$ cat src/rtl/uart_tx_cfg.sv
// uart_tx_cfg: configurable UART transmitter.
//
// Sends one frame per accepted request. A frame is a start bit (0), DATA_BITS
// data bits LSB first, an optional odd/even parity bit and STOP_BITS stop
// bits (1). Every bit lasts BAUD_DIV clocks.
//
// Parameters:
//   BAUD_DIV  - clocks per bit period (2..65535)
//   DATA_BITS - data bits per frame (5..9)
//   PARITY    - 0 = none, 1 = odd, 2 = even
//   STOP_BITS - stop bits per frame (1 or 2)
//
// Ports:
//   s_clk    - clock, rising edge
//   s_rst_n  - asynchronous active-low reset
//   tx_trig  - single-cycle transmit request, honoured only while tx_busy=0
//   tx_data  - frame payload, captured on an accepted request
//   tx_busy  - high for every cycle of a frame in progress
//   tx_done  - one-cycle pulse in the cycle after the last stop-bit cycle
//   rs232_tx - serial line, idles high
module uart_tx_cfg #(
    parameter int BAUD_DIV  = 434,
    parameter int DATA_BITS = 8,
    parameter int PARITY    = 0,
    parameter int STOP_BITS = 1
) (
    input  logic                 s_clk,
    input  logic                 s_rst_n,
    input  logic                 tx_trig,
    input  logic [DATA_BITS-1:0] tx_data,
    output logic                 tx_busy,
    output logic                 tx_done,
    output logic                 rs232_tx
);

    // The bit counter is shared between data bits and stop bits, so it is
    // sized for whichever of the two runs longer.
    localparam int CNT_W   = $clog2(BAUD_DIV);
    localparam int IDX_MAX = (DATA_BITS > STOP_BITS) ? DATA_BITS : STOP_BITS;
    localparam int IDX_W   = $clog2(IDX_MAX);

    localparam logic [CNT_W-1:0] CNT_RELOAD = CNT_W'(BAUD_DIV - 1);
    localparam logic [IDX_W-1:0] LAST_DATA  = IDX_W'(DATA_BITS - 1);
    localparam logic [IDX_W-1:0] LAST_STOP  = IDX_W'(STOP_BITS - 1);

    typedef enum logic [2:0] {
        ST_IDLE,
        ST_START,
        ST_DATA,
        ST_PARITY,
        ST_STOP
    } state_t;

    state_t                 state, state_n;
    logic [CNT_W-1:0]       baud_cnt, baud_cnt_n;
    logic [IDX_W-1:0]       bit_idx, bit_idx_n;
    logic [DATA_BITS-1:0]   shift_reg, shift_reg_n;
    logic                   par_bit, par_bit_n;
    logic                   line_n, busy_n, done_n;

    // State, counters and all three outputs are registered together; the
    // combinational block computes the value each output takes next cycle,
    // so no input reaches an output without passing through a flop.
    always_ff @(posedge s_clk or negedge s_rst_n) begin
        if (!s_rst_n) begin
            state     <= ST_IDLE;
            baud_cnt  <= '0;
            bit_idx   <= '0;
            shift_reg <= '0;
            par_bit   <= 1'b0;
            rs232_tx  <= 1'b1;
            tx_busy   <= 1'b0;
            tx_done   <= 1'b0;
        end else begin
            state     <= state_n;
            baud_cnt  <= baud_cnt_n;
            bit_idx   <= bit_idx_n;
            shift_reg <= shift_reg_n;
            par_bit   <= par_bit_n;
            rs232_tx  <= line_n;
            tx_busy   <= busy_n;
            tx_done   <= done_n;
        end
    end

    // Each bit ends when the down-counter reaches zero; at that boundary the
    // counter is reloaded and the line value for the following bit is
    // selected. The parity bit is computed from the payload at acceptance,
    // since the shift register no longer holds it by the time it is sent.
    always_comb begin
        state_n     = state;
        baud_cnt_n  = baud_cnt;
        bit_idx_n   = bit_idx;
        shift_reg_n = shift_reg;
        par_bit_n   = par_bit;
        line_n      = 1'b1;
        busy_n      = 1'b1;
        done_n      = 1'b0;

        case (state)
            ST_IDLE: begin
                busy_n = 1'b0;
                if (tx_trig) begin
                    state_n     = ST_START;
                    baud_cnt_n  = CNT_RELOAD;
                    bit_idx_n   = '0;
                    shift_reg_n = tx_data;
                    par_bit_n   = (PARITY == 1) ? ~(^tx_data) : (^tx_data);
                    line_n      = 1'b0;
                    busy_n      = 1'b1;
                end
            end

            ST_START: begin
                line_n = 1'b0;
                if (baud_cnt == '0) begin
                    state_n    = ST_DATA;
                    baud_cnt_n = CNT_RELOAD;
                    line_n     = shift_reg[0];
                end else begin
                    baud_cnt_n = baud_cnt - 1'b1;
                end
            end

            ST_DATA: begin
                line_n = shift_reg[0];
                if (baud_cnt == '0) begin
                    baud_cnt_n = CNT_RELOAD;
                    if (bit_idx == LAST_DATA) begin
                        bit_idx_n = '0;
                        if (PARITY != 0) begin
                            state_n = ST_PARITY;
                            line_n  = par_bit;
                        end else begin
                            state_n = ST_STOP;
                            line_n  = 1'b1;
                        end
                    end else begin
                        bit_idx_n   = bit_idx + 1'b1;
                        shift_reg_n = shift_reg >> 1;
                        line_n      = shift_reg[1];
                    end
                end else begin
                    baud_cnt_n = baud_cnt - 1'b1;
                end
            end

            ST_PARITY: begin
                line_n = par_bit;
                if (baud_cnt == '0) begin
                    state_n    = ST_STOP;
                    baud_cnt_n = CNT_RELOAD;
                    bit_idx_n  = '0;
                    line_n     = 1'b1;
                end else begin
                    baud_cnt_n = baud_cnt - 1'b1;
                end
            end

            ST_STOP: begin
                line_n = 1'b1;
                if (baud_cnt == '0) begin
                    if (bit_idx == LAST_STOP) begin
                        state_n   = ST_IDLE;
                        bit_idx_n = '0;
                        busy_n    = 1'b0;
                        done_n    = 1'b1;
                    end else begin
                        bit_idx_n  = bit_idx + 1'b1;
                        baud_cnt_n = CNT_RELOAD;
                    end
                end else begin
                    baud_cnt_n = baud_cnt - 1'b1;
                end
            end

            default: begin
                state_n = ST_IDLE;
                busy_n  = 1'b0;
            end
        endcase
    end

endmodule
$ cat config.mk
export PLATFORM = asap7
export DESIGN_NAME = uart_tx_cfg
export DESIGN_NICKNAME = d
export VERILOG_FILES = /design/src/rtl/uart_tx_cfg.sv
export SDC_FILE = /design/constraint.sdc
export NUM_CORES = 1
export LEC_CHECK = 0
export BUFFER_PORTS_ARGS = -buffer_cell BUFx2_ASAP7_75t_R
export CORE_ASPECT_RATIO = 0.7
export CORE_MARGIN = 3
export CORE_UTILIZATION = 45
export CORNER = TC
export CTS_CLUSTER_SIZE = 25
export DETAILED_ROUTE_END_ITERATION = 8
export PLACE_DENSITY = 0.66
export SLEW_MARGIN = 20
export SYNTH_ARGS = -nofsm -noshare
export SYNTH_HDL_FRONTEND = slang
export SYNTH_SLANG_ARGS = --single-unit
$ cat constraint.sdc
# times in ps, capacitances in fF
create_clock -name s_clk -period 470 [get_ports s_clk]
set_clock_uncertainty 20 [all_clocks]
set_input_delay 94 -clock s_clk [delete_from_list [all_inputs] [get_ports s_clk]]
set_output_delay 94 -clock s_clk [all_outputs]
set_load 10 [all_outputs]
==> results.md, run 1 <==
* # H-tree levels at 1
* Critical Path, Cell by Cell: AND3x1, NAND2x1, AO21x1, AOI22x1
* Synthesized flop and latch total at 27
* Clk root buf: BUFx2
* Measured slew at the worst slew-check pin at 118 ps
* Final non-filler cell area at 27.1 um2
* M2 usage at 7.57%
* GRT Residual Overflow at 0
* DR WL/cell at 1.79 um
* Largest net degree at the start of global routing at 28
* Total clock sinks at 27
* Die Span Y at 12.2 um
* Final wirelength at 452 um
* Cell Area, Synth at 24.4 um2
* Cts hold-fix bufs at 0
* Top cell type's share of synthesized area at 41.9%
* Fin crit period at 351 ps
* Worst Path Buf+Inv at 0
* CTS buffer count at 3
* Worst setup EP type: register
* Fmax achieved at 2850 MHz
* Crit-path leading delay family: simple AND/OR/NAND/NOR gates
* Power Total at 0.216 mW
* Worst setup startpoint: state[2]$_DFFE_PN0P_
* Layout area overhead at 10.9%
* Worst skew pair latency at 54 ps
* Arr. time, crit path at 366 ps
* GR Util All Layers at 3.04%
* GR Util M4 at 1.20%
* Bufs on Longest Clock Path at 2
* Final worst setup slack at 119 ps
* Crit share post-route at 74.7%
* PwrDens at 7980 nW/um2
* Leakage at 19.4 nW
* CP required at 485 ps
* R2R depth at 4
* Worst Path Max Fanout at 15
* Maxcap violations at 0
* Post-Syn Area per Cell at 0.140 um2
* Post-DRT Antenna Nets at 0
* CP Launch Type: register
* M3 usage at 4.92%
* Area leader, netlist: DFFASRHQNx1
* CP Depth at 4
* Post-DP Area at 26.8 um2
* Hold Crit Class: input port to asynchronous set/reset pin
* Setup WS pre-CTS at 127 ps
* Worst relative slew slack at 63.3%
* DRT Pass-1 Iters at 2
* Outcome: completed
* RSZ-0062 raised after global routing: no
* Vias post-DR at 1699
* Max Slew Vio Count at 0
* Initial DRC count at 48
* DR DRC count at 0
* Critical path endpoint: shift_reg[6]$_DFFE_PN0P_
* Postcts setup bufs at 0
* Largest register FFs at 9
* Die footprint at 180 um2
* Crit Path Class: register to register
* CTS clk-pin slew, worst paths at 49 ps
* Post-DP HPWL at 361 um
* Vias per cell at 6.74
* Highest-delay cell along the critical path: DFFASRHQNx1
* Worst R2R Setup Slack at 119 ps
* Max VDD drop at 2.36 mV
* Busiest layer in global routing: M2
* Number of diodes at 0
* Count of final hold-check violations at 0
* Setup Viol. Count Final at 0
* FP Rows at 21
* Die width at 14.8 um
* Sequential share of the synthesized area at 41.9%
* Wire length of the first global-routing pass at 731 um
* Yosys synthesis warning count at 1
* Ports at 14
* Reg2reg end: shift_reg[6]$_DFFE_PN0P_
* FF-to-FF Start: state[2]$_DFFE_PN0P_
* Vias in the first global route at 1516
* Share of layout cells above drive strength 1 at 25.2%
* TritonCTS clock tree: done
* Final setup TNS at 0 ps
* Resized cells post-CTS at 0
* Final GP Congestion at 0.535
* Core area at 49.6 um2
* Port bufs at 13
* Top cells by area in the synthesized netlist: DFFASRHQNx1 42%, OA21x2 5.9%, INVx1 5.2%
* Synth Instances at 174
* Worst path max stage delay at 106 ps
* Net count, final at 222
* Initial Util at 49.2%
* Synth cell types at 31
==> cell usage after synthesis, drive strengths merged <==
cell and count:
OAI21 4, NAND2 11, OR3 6, AO32 4
DFFASRHQN 27, BUF 7, XOR2 1, XNOR2 6
OA21 14, OAI22 1, AND3 9, OR2 1
TIEHI 1, NOR2 6, OR5 1, INV 30
AND4 5, AOI22 8, AOI21 1, AND2 6
OR4 5, AO21 10, AO22 7, AND5 3
==> metrics by stage <==
step | hold slack (ps) | instances | util [%]
after floorplan | 33.6 | 200 | -
after global placement | 35.5 | 248 | 53.9
after detailed placement | 36.0 | 248 | 53.9
after CTS | 31.5 | 252 | 54.6
after global routing | 32.4 | 252 | 54.6
final | 28.7 | 252 | 54.6
==> worst reg2reg max path, stage by stage, from the launching register on <==
cell	delay, ps
DFFASRHQNx1	106
AND3x1	88
NAND2x1	31
AO21x1	62
AOI22x1	28
==> cells in the final DEF (no fill, tap or decap), types with 2 or more instances in the layout <==
master and n:
INVx1 29, DFFASRHQNx1 27, TIEHIx1 27, BUFx2 16
OA21x2 14, NAND2x1 11, AO21x1 10, AND3x1 9
AOI22x1 8, AO22x1 7, NOR2x1 6, OR3x1 6
XNOR2x2 6, AND2x2 5, OAI21x1 4, AO32x1 4
AND4x2 3, AND5x1 3, OR4x2 3, AND4x1 2
OR4x1 2
==> cells by family after synthesis <==
family	share of synthesized area, %
and+or+nand+nor	20.8
DFF	41.9
AOI/OAI and AO/OA	22.9
buffers and inverters	9.56
other	0.179
xor gates and xnor gates	4.60
==> area by class of cell <==
class,count,area [um2]
tie,27,1.18
clock buffer,3,0.219
multi-input combinational,109,11.8
inverter,30,1.37
fill,256,22.5
timing repair buffer,13,0.948
clock inverter,1,0.0875
sequential,27,10.2
tap,42,1.22
==> where the power goes <==
group | switching, mW | internal (mW) | leakage (nW)
registers | 0.0196 | 0.0875 | 4.73
logic | 0.0386 | 0.0412 | 14.3
clock network | 0.0213 | 0.00774 | 0.307
==> routing by layer <==
layer | part of all wire (%) | wire length (um) | up-vias
M2 | 42 | 189 | 929
M3 | 42 | 192 | 104
M1 | - | - | 648
M6 | 0 | 0 | 0
M5 | 6.6 | 30 | 0
M4 | 8.6 | 39 | 18
M7 | 0 | 0 | -
==> how the worst min path moves through the flow <==
stage / endpoint / slack (ps) / depth (start not counted)
6_report: baud_cnt[5]$_DFFE_PN0P_ / 29 / 1
5_1_grt: baud_cnt[5]$_DFFE_PN0P_ / 32 / 1
3_3_place_gp: shift_reg[4]$_DFFE_PN0P_ / 35 / 1
2_1_floorplan: shift_reg[2]$_DFFE_PN0P_ / 34 / 1
4_1_cts: baud_cnt[5]$_DFFE_PN0P_ / 31 / 1
3_5_place_dp: shift_reg[3]$_DFFE_PN0P_ / 36 / 1
(Power assumes the default switching activity.)
==> run 2, diff against run 1 <==
==> constraint.sdc (replaced) <==
# times in ps, capacitances in fF
create_clock -name s_clk -period 350 [get_ports s_clk]
set_clock_uncertainty 20 [all_clocks]
set_input_delay 70 -clock s_clk [delete_from_list [all_inputs] [get_ports s_clk]]
set_output_delay 70 -clock s_clk [all_outputs]
set_load 10 [all_outputs]
==> results.md, run 2 (synthesis gave the netlist of run 1 again) <==
* Worst Path Buf+Inv at 0
* Hold Crit Class: input port to asynchronous set/reset pin
* Vias post-DR at 1748
* Setup Viol. Count Final at 0
* Worst Path Max Fanout at 9
* Most frequent cells in the layout: 29 x INVx1, 27 x DFFASRHQNx1, 27 x TIEHIx1, 16 x BUFx2, 14 x OA21x2
* Outcome: completed
* Fin crit period at 327 ps
* Most common cell after layout, fill and taps aside: INVx1
* Final wirelength at 479 um
* Post-DRT Antenna Nets at 0
* CTS clk-pin slew, worst paths at 49 ps
* Max Slew Vio Count at 0
* Initial Util at 49.2%
* Total clock sinks at 27
* PwrDens at 10800 nW/um2
* DRT Pass-1 Iters at 4
* Maxcap violations at 0
* GR Util All Layers at 3.18%
* Initial DRC count at 43
* Fillers at 266
* Resized cells post-CTS at 0
* Clk root buf: BUFx2
* Arr. time, crit path at 340 ps
* Bufs on Longest Clock Path at 2
* CP Launch Type: register
* Worst path max stage delay at 73 ps
* Port bufs at 13
* DR DRC count at 0
* Number of diodes at 0
* Crit share post-route at 93.5%
* Layout area overhead at 12.9%
* Fmax achieved at 3060 MHz
* Critical Path, Cell by Cell: AND4x2, AND4x2, NOR2x1, AO21x1, AOI22x1
* RSZ-0062 raised after global routing: no
* # H-tree levels at 1
* R2R depth at 5
* Cts hold-fix bufs at 0
* Count of final hold-check violations at 0
* Worst relative slew slack at 62.2%
* Largest register FFs at 9
* Worst skew pair latency at 54 ps
* Most used cell, CP: AND4x2
* Largest net degree at the start of global routing at 28
* Leakage at 20.3 nW
* M3 wire length at 211 um
* Crit-path leading delay family: simple AND/OR/NAND/NOR gates
* Final setup TNS at 0 ps
* FF-to-FF Start: baud_cnt[2]$_DFFE_PN0P_
* Measured slew at the worst slew-check pin at 121 ps
* Highest-delay cell along the critical path: DFFASRHQNx1
* Worst setup EP type: register
* Final GP Congestion at 0.545
* FP Rows at 21
* WL M4 at 41 um
* Ports at 14
* Crit Path Class: register to register
* Die Span Y at 12.2 um
* Net count, final at 227
* Die footprint at 180 um2
* Die width at 14.8 um
* DR WL/cell at 1.86 um
* Max VDD drop at 3.33 mV
* Reg2reg end: shift_reg[5]$_DFFE_PN0P_
* Vias in the first global route at 1563
* CP required at 363 ps
* Wire length of the first global-routing pass at 758 um
* Core area at 49.6 um2
* TritonCTS clock tree: done
* WL M2 at 200 um
* Max layer used: M5
* Share of layout cells above drive strength 1 at 27.0%
* GRT Residual Overflow at 0
* Vias per cell at 6.80
* Power Total at 0.298 mW
* CTS buffer count at 3
* Postcts setup bufs at 0
* Worst R2R Setup Slack at 23 ps
* Post-DP HPWL at 384 um
## run 2: cell count changes in the layout (fill, tap and decap cells not counted), sizes merged
cell / before / now
BUF: 16 / 21
## run 2: worst max-delay path by stage
stage	end	cells past startpoint	slack (ps)	from
2_1_floorplan	baud_cnt[8]$_DFFE_PN0P_	8	40	baud_cnt[0]$_DFFE_PN0P_
3_3_place_gp	shift_reg[3]$_DFFE_PN0P_	5	37	baud_cnt[2]$_DFFE_PN0P_
3_5_place_dp	shift_reg[1]$_DFFE_PN0P_	5	32	baud_cnt[2]$_DFFE_PN0P_
4_1_cts	shift_reg[1]$_DFFE_PN0P_	5	23	baud_cnt[2]$_DFFE_PN0P_
5_1_grt	shift_reg[1]$_DFFE_PN0P_	5	14	baud_cnt[2]$_DFFE_PN0P_
6_report	shift_reg[5]$_DFFE_PN0P_	5	23	baud_cnt[2]$_DFFE_PN0P_
## run 2: layout make-up
cell class / count / area [um2] / share of cell area (%)
clock buffers: 3 / 0.219 / 0.794
multi-input cells: 109 / 11.8 / 42.8
repair buffers: 18 / 1.44 / 5.24
tie cells: 27 / 1.18 / 4.29
well taps: 42 / 1.22 / 4.44
clock inverters: 1 / 0.0875 / 0.317
inverters: 30 / 1.37 / 4.97
flip-flops and latches: 27 / 10.2 / 37.1
## run 2: stage by stage
stage	std cells	cell area (um2)	hold slack (ps)	util, %	setup slack, ps
6_report	257	27.6	7.91	55.6	22.9
5_1_grt	257	27.6	7.90	55.6	13.7
4_1_cts	257	27.6	7.31	55.6	22.6
3_5_place_dp	253	27.3	35.8	54.9	31.6
3_3_place_gp	253	27.3	35.4	54.9	37.2
2_1_floorplan	200	25.5	23.3	-	39.9
## run 2: where the power goes
group          total [mW]  switching (mW)  internal [mW]
Sequential          0.140          0.0226          0.117
Combinational       0.118          0.0574         0.0603
Clock              0.0398          0.0294         0.0104
Total               0.298           0.109          0.188
## run 2: worst register-to-register path, delay by kind of cell, from the launching register on
family | cells | stage delay (ps)
simple gates | 3 | 131
compound gates | 2 | 84
flops | 1 | 73
## run 2: layer usage
layer	track usage, %	vias up
M1	-	658
M2	7.76	960
M3	5.68	113
M4	1.02	17
M5	1.07	0
M6	0	0
M7	0	-
==> run 3, diff against run 2 <==
--- a/config.mk
+++ b/config.mk
@@ -13,6 +13,7 @@
 export CTS_CLUSTER_SIZE = 25
 export DETAILED_ROUTE_END_ITERATION = 8
 export PLACE_DENSITY = 0.66
+export REMOVE_ABC_BUFFERS = 1
 export SLEW_MARGIN = 20
 export SYNTH_ARGS = -nofsm -noshare
 export SYNTH_HDL_FRONTEND = slang
==> results.md, run 3 (synthesis gave the netlist of run 1 again) <==
* Outcome: completed
* Cts hold-fix bufs at 0
* RSZ-0062 raised after global routing: no
* Post-DP Area at 27.4 um2
* Fmax achieved at 3020 MHz
* Critical Path, Cell by Cell: AND4x2, AND4x2, NOR2x1, AO21x1, AOI22x1
* Number of diodes at 0
* Worst setup EP type: register
* Post-DP HPWL at 373 um
* GR Util All Layers at 3.18%
* Final non-filler cell total at 259
* Net count, final at 229
* Largest net degree at the start of global routing at 28
* Setup Viol. Count Final at 0
* Largest register FFs at 9
* CP Launch Type: register
* WL M2 at 195 um
* Share of layout cells above drive strength 1 at 27.6%
* Final setup TNS at 0 ps
* Comb power frac at 40.1%
* Resized cells post-CTS at 0
* Crit share post-route at 94.6%
* Final Util at 55.8%
* Most frequent cells in the layout: 29 x INVx1, 27 x DFFASRHQNx1, 27 x TIEHIx1, 17 x BUFx2, 14 x OA21x2
* M3 wire length at 208 um
* WL M4 at 46 um
* DR DRC count at 0
* Initial DRC count at 52
* Die Span Y at 12.2 um
* Sequential Area at 10.2 um2
* Core area at 49.6 um2
* Maxcap violations at 0
* Worst Path Max Fanout at 9
* Worst relative slew slack at 62.9%
* Max VDD drop at 3.18 mV
* Measured slew at the worst slew-check pin at 119 ps
* Most used cell, CP: AND4x2
* Area taken by multi-input logic gates at 11.8 um2
* Clock share of power at 12.7%
* Max Slew Vio Count at 0
* TritonCTS clock tree: done
* P_sw at 0.106 mW
* DR WL/cell at 1.81 um
* PwrDens at 10700 nW/um2
* FP Rows at 21
* Fin crit period at 331 ps
* Internal cell power at 0.190 mW
* Seq pwr share at 47.2%
* Worst skew pair latency at 51 ps
* Post-Place Cells at 255
* Die footprint at 180 um2
* Fillers at 273
* Vias post-DR at 1733
* Count of final hold-check violations at 0
* Port bufs at 13
* Highest-delay cell along the critical path: DFFASRHQNx1
* Die width at 14.8 um
* CTS buffer count at 3
* Most common cell after layout, fill and taps aside: INVx1
* Final non-filler cell area at 27.7 um2
* Sw Share at 35.7%
* Post-DRT Antenna Nets at 0
* CP required at 362 ps
* Worst path max stage delay at 73 ps
* Final wirelength at 470 um
* Postcts setup bufs at 0
* CTS clk-pin slew, worst paths at 44 ps
* Layout area overhead at 13.3%
* Wire length of the first global-routing pass at 765 um
* Crit Path Class: register to register
* Bufs on Longest Clock Path at 2
* Total clock sinks at 27
* Arr. time, crit path at 343 ps
* Leakage at 20.5 nW
* Vias per cell at 6.69
* Initial Util at 49.2%
* # H-tree levels at 1
* Vias in the first global route at 1560
* GRT Residual Overflow at 0
* Ports at 14
* DRT Pass-1 Iters at 2
* Final GP Congestion at 0.564
* Clk root buf: BUFx2
* Hold Crit Class: input port to asynchronous set/reset pin
==> run 3: metrics by stage <==
step | setup slack (ps) | hold WS [ps] | total power [mW]
floorplan | 31.3 | 23.3 | 0.236
global placement | 37.2 | 35.4 | 0.258
detailed placement | 27.3 | 35.7 | 0.260
CTS | 22.4 | 10.6 | 0.297
global route | 12.7 | 8.63 | 0.307
finish | 19.0 | 9.37 | 0.295
==> run 3: path summary, 6_finish.rpt <==
check / from / end / slack, ps / depth (start not counted)
min in group s_clk: tx_data[7] / shift_reg[7]$_DFFE_PN0P_ / 27 / 3
hold reg to reg: shift_reg[4]$_DFFE_PN0P_ / shift_reg[4]$_DFFE_PN0P_ / 33 / 1
setup / recovery: baud_cnt[2]$_DFFE_PN0P_ / shift_reg[0]$_DFFE_PN0P_ / 19 / 5
setup reg to reg: baud_cnt[2]$_DFFE_PN0P_ / shift_reg[0]$_DFFE_PN0P_ / 19 / 5
max in group asynchronous: s_rst_n / rs232_tx$_DFF_PN1_ / 245 / 1
hold / removal: s_rst_n / par_bit$_DFFE_PN0P_ / 9 / 1
==> run 3: layer usage <==
| metal | global-route usage, % | share of wire, % |
|---|---|---|
| M2 | 8.08 | 41 |
| M6 | 0 | 0 |
| M5 | 0.977 | 4.5 |
| M7 | 0 | 0 |
| M3 | 5.35 | 44 |
| M4 | 1.20 | 9.8 |
==> run 3: area by class of cell <==
type                    count  area share (%)
multi-input cells         109            42.6
tie cells                  27            4.27
inverters                  30            4.96
clock buffers               4            1.05
flip-flops and latches     27            37.0
well taps                  42            4.43
repair buffers             20            5.64
==> run 3: power by group through the flow <==
stage | Sequential, mW | Combinational [mW] | Clock [mW]
4_1_cts | 0.139 | 0.119 | 0.0391
3_5_place_dp | 0.142 | 0.118 | 0
6_report | 0.139 | 0.119 | 0.0376
3_3_place_gp | 0.142 | 0.116 | 0
2_1_floorplan | 0.142 | 0.0939 | 0
5_1_grt | 0.141 | 0.125 | 0.0414
==> run 3: worst max-delay path: cells and delay by family, from the launching register on <==
family / cells / cell delay (ps)
DFF: 1 / 73
AOI/OAI and AO/OA: 2 / 83
and+or+nand+nor: 3 / 133
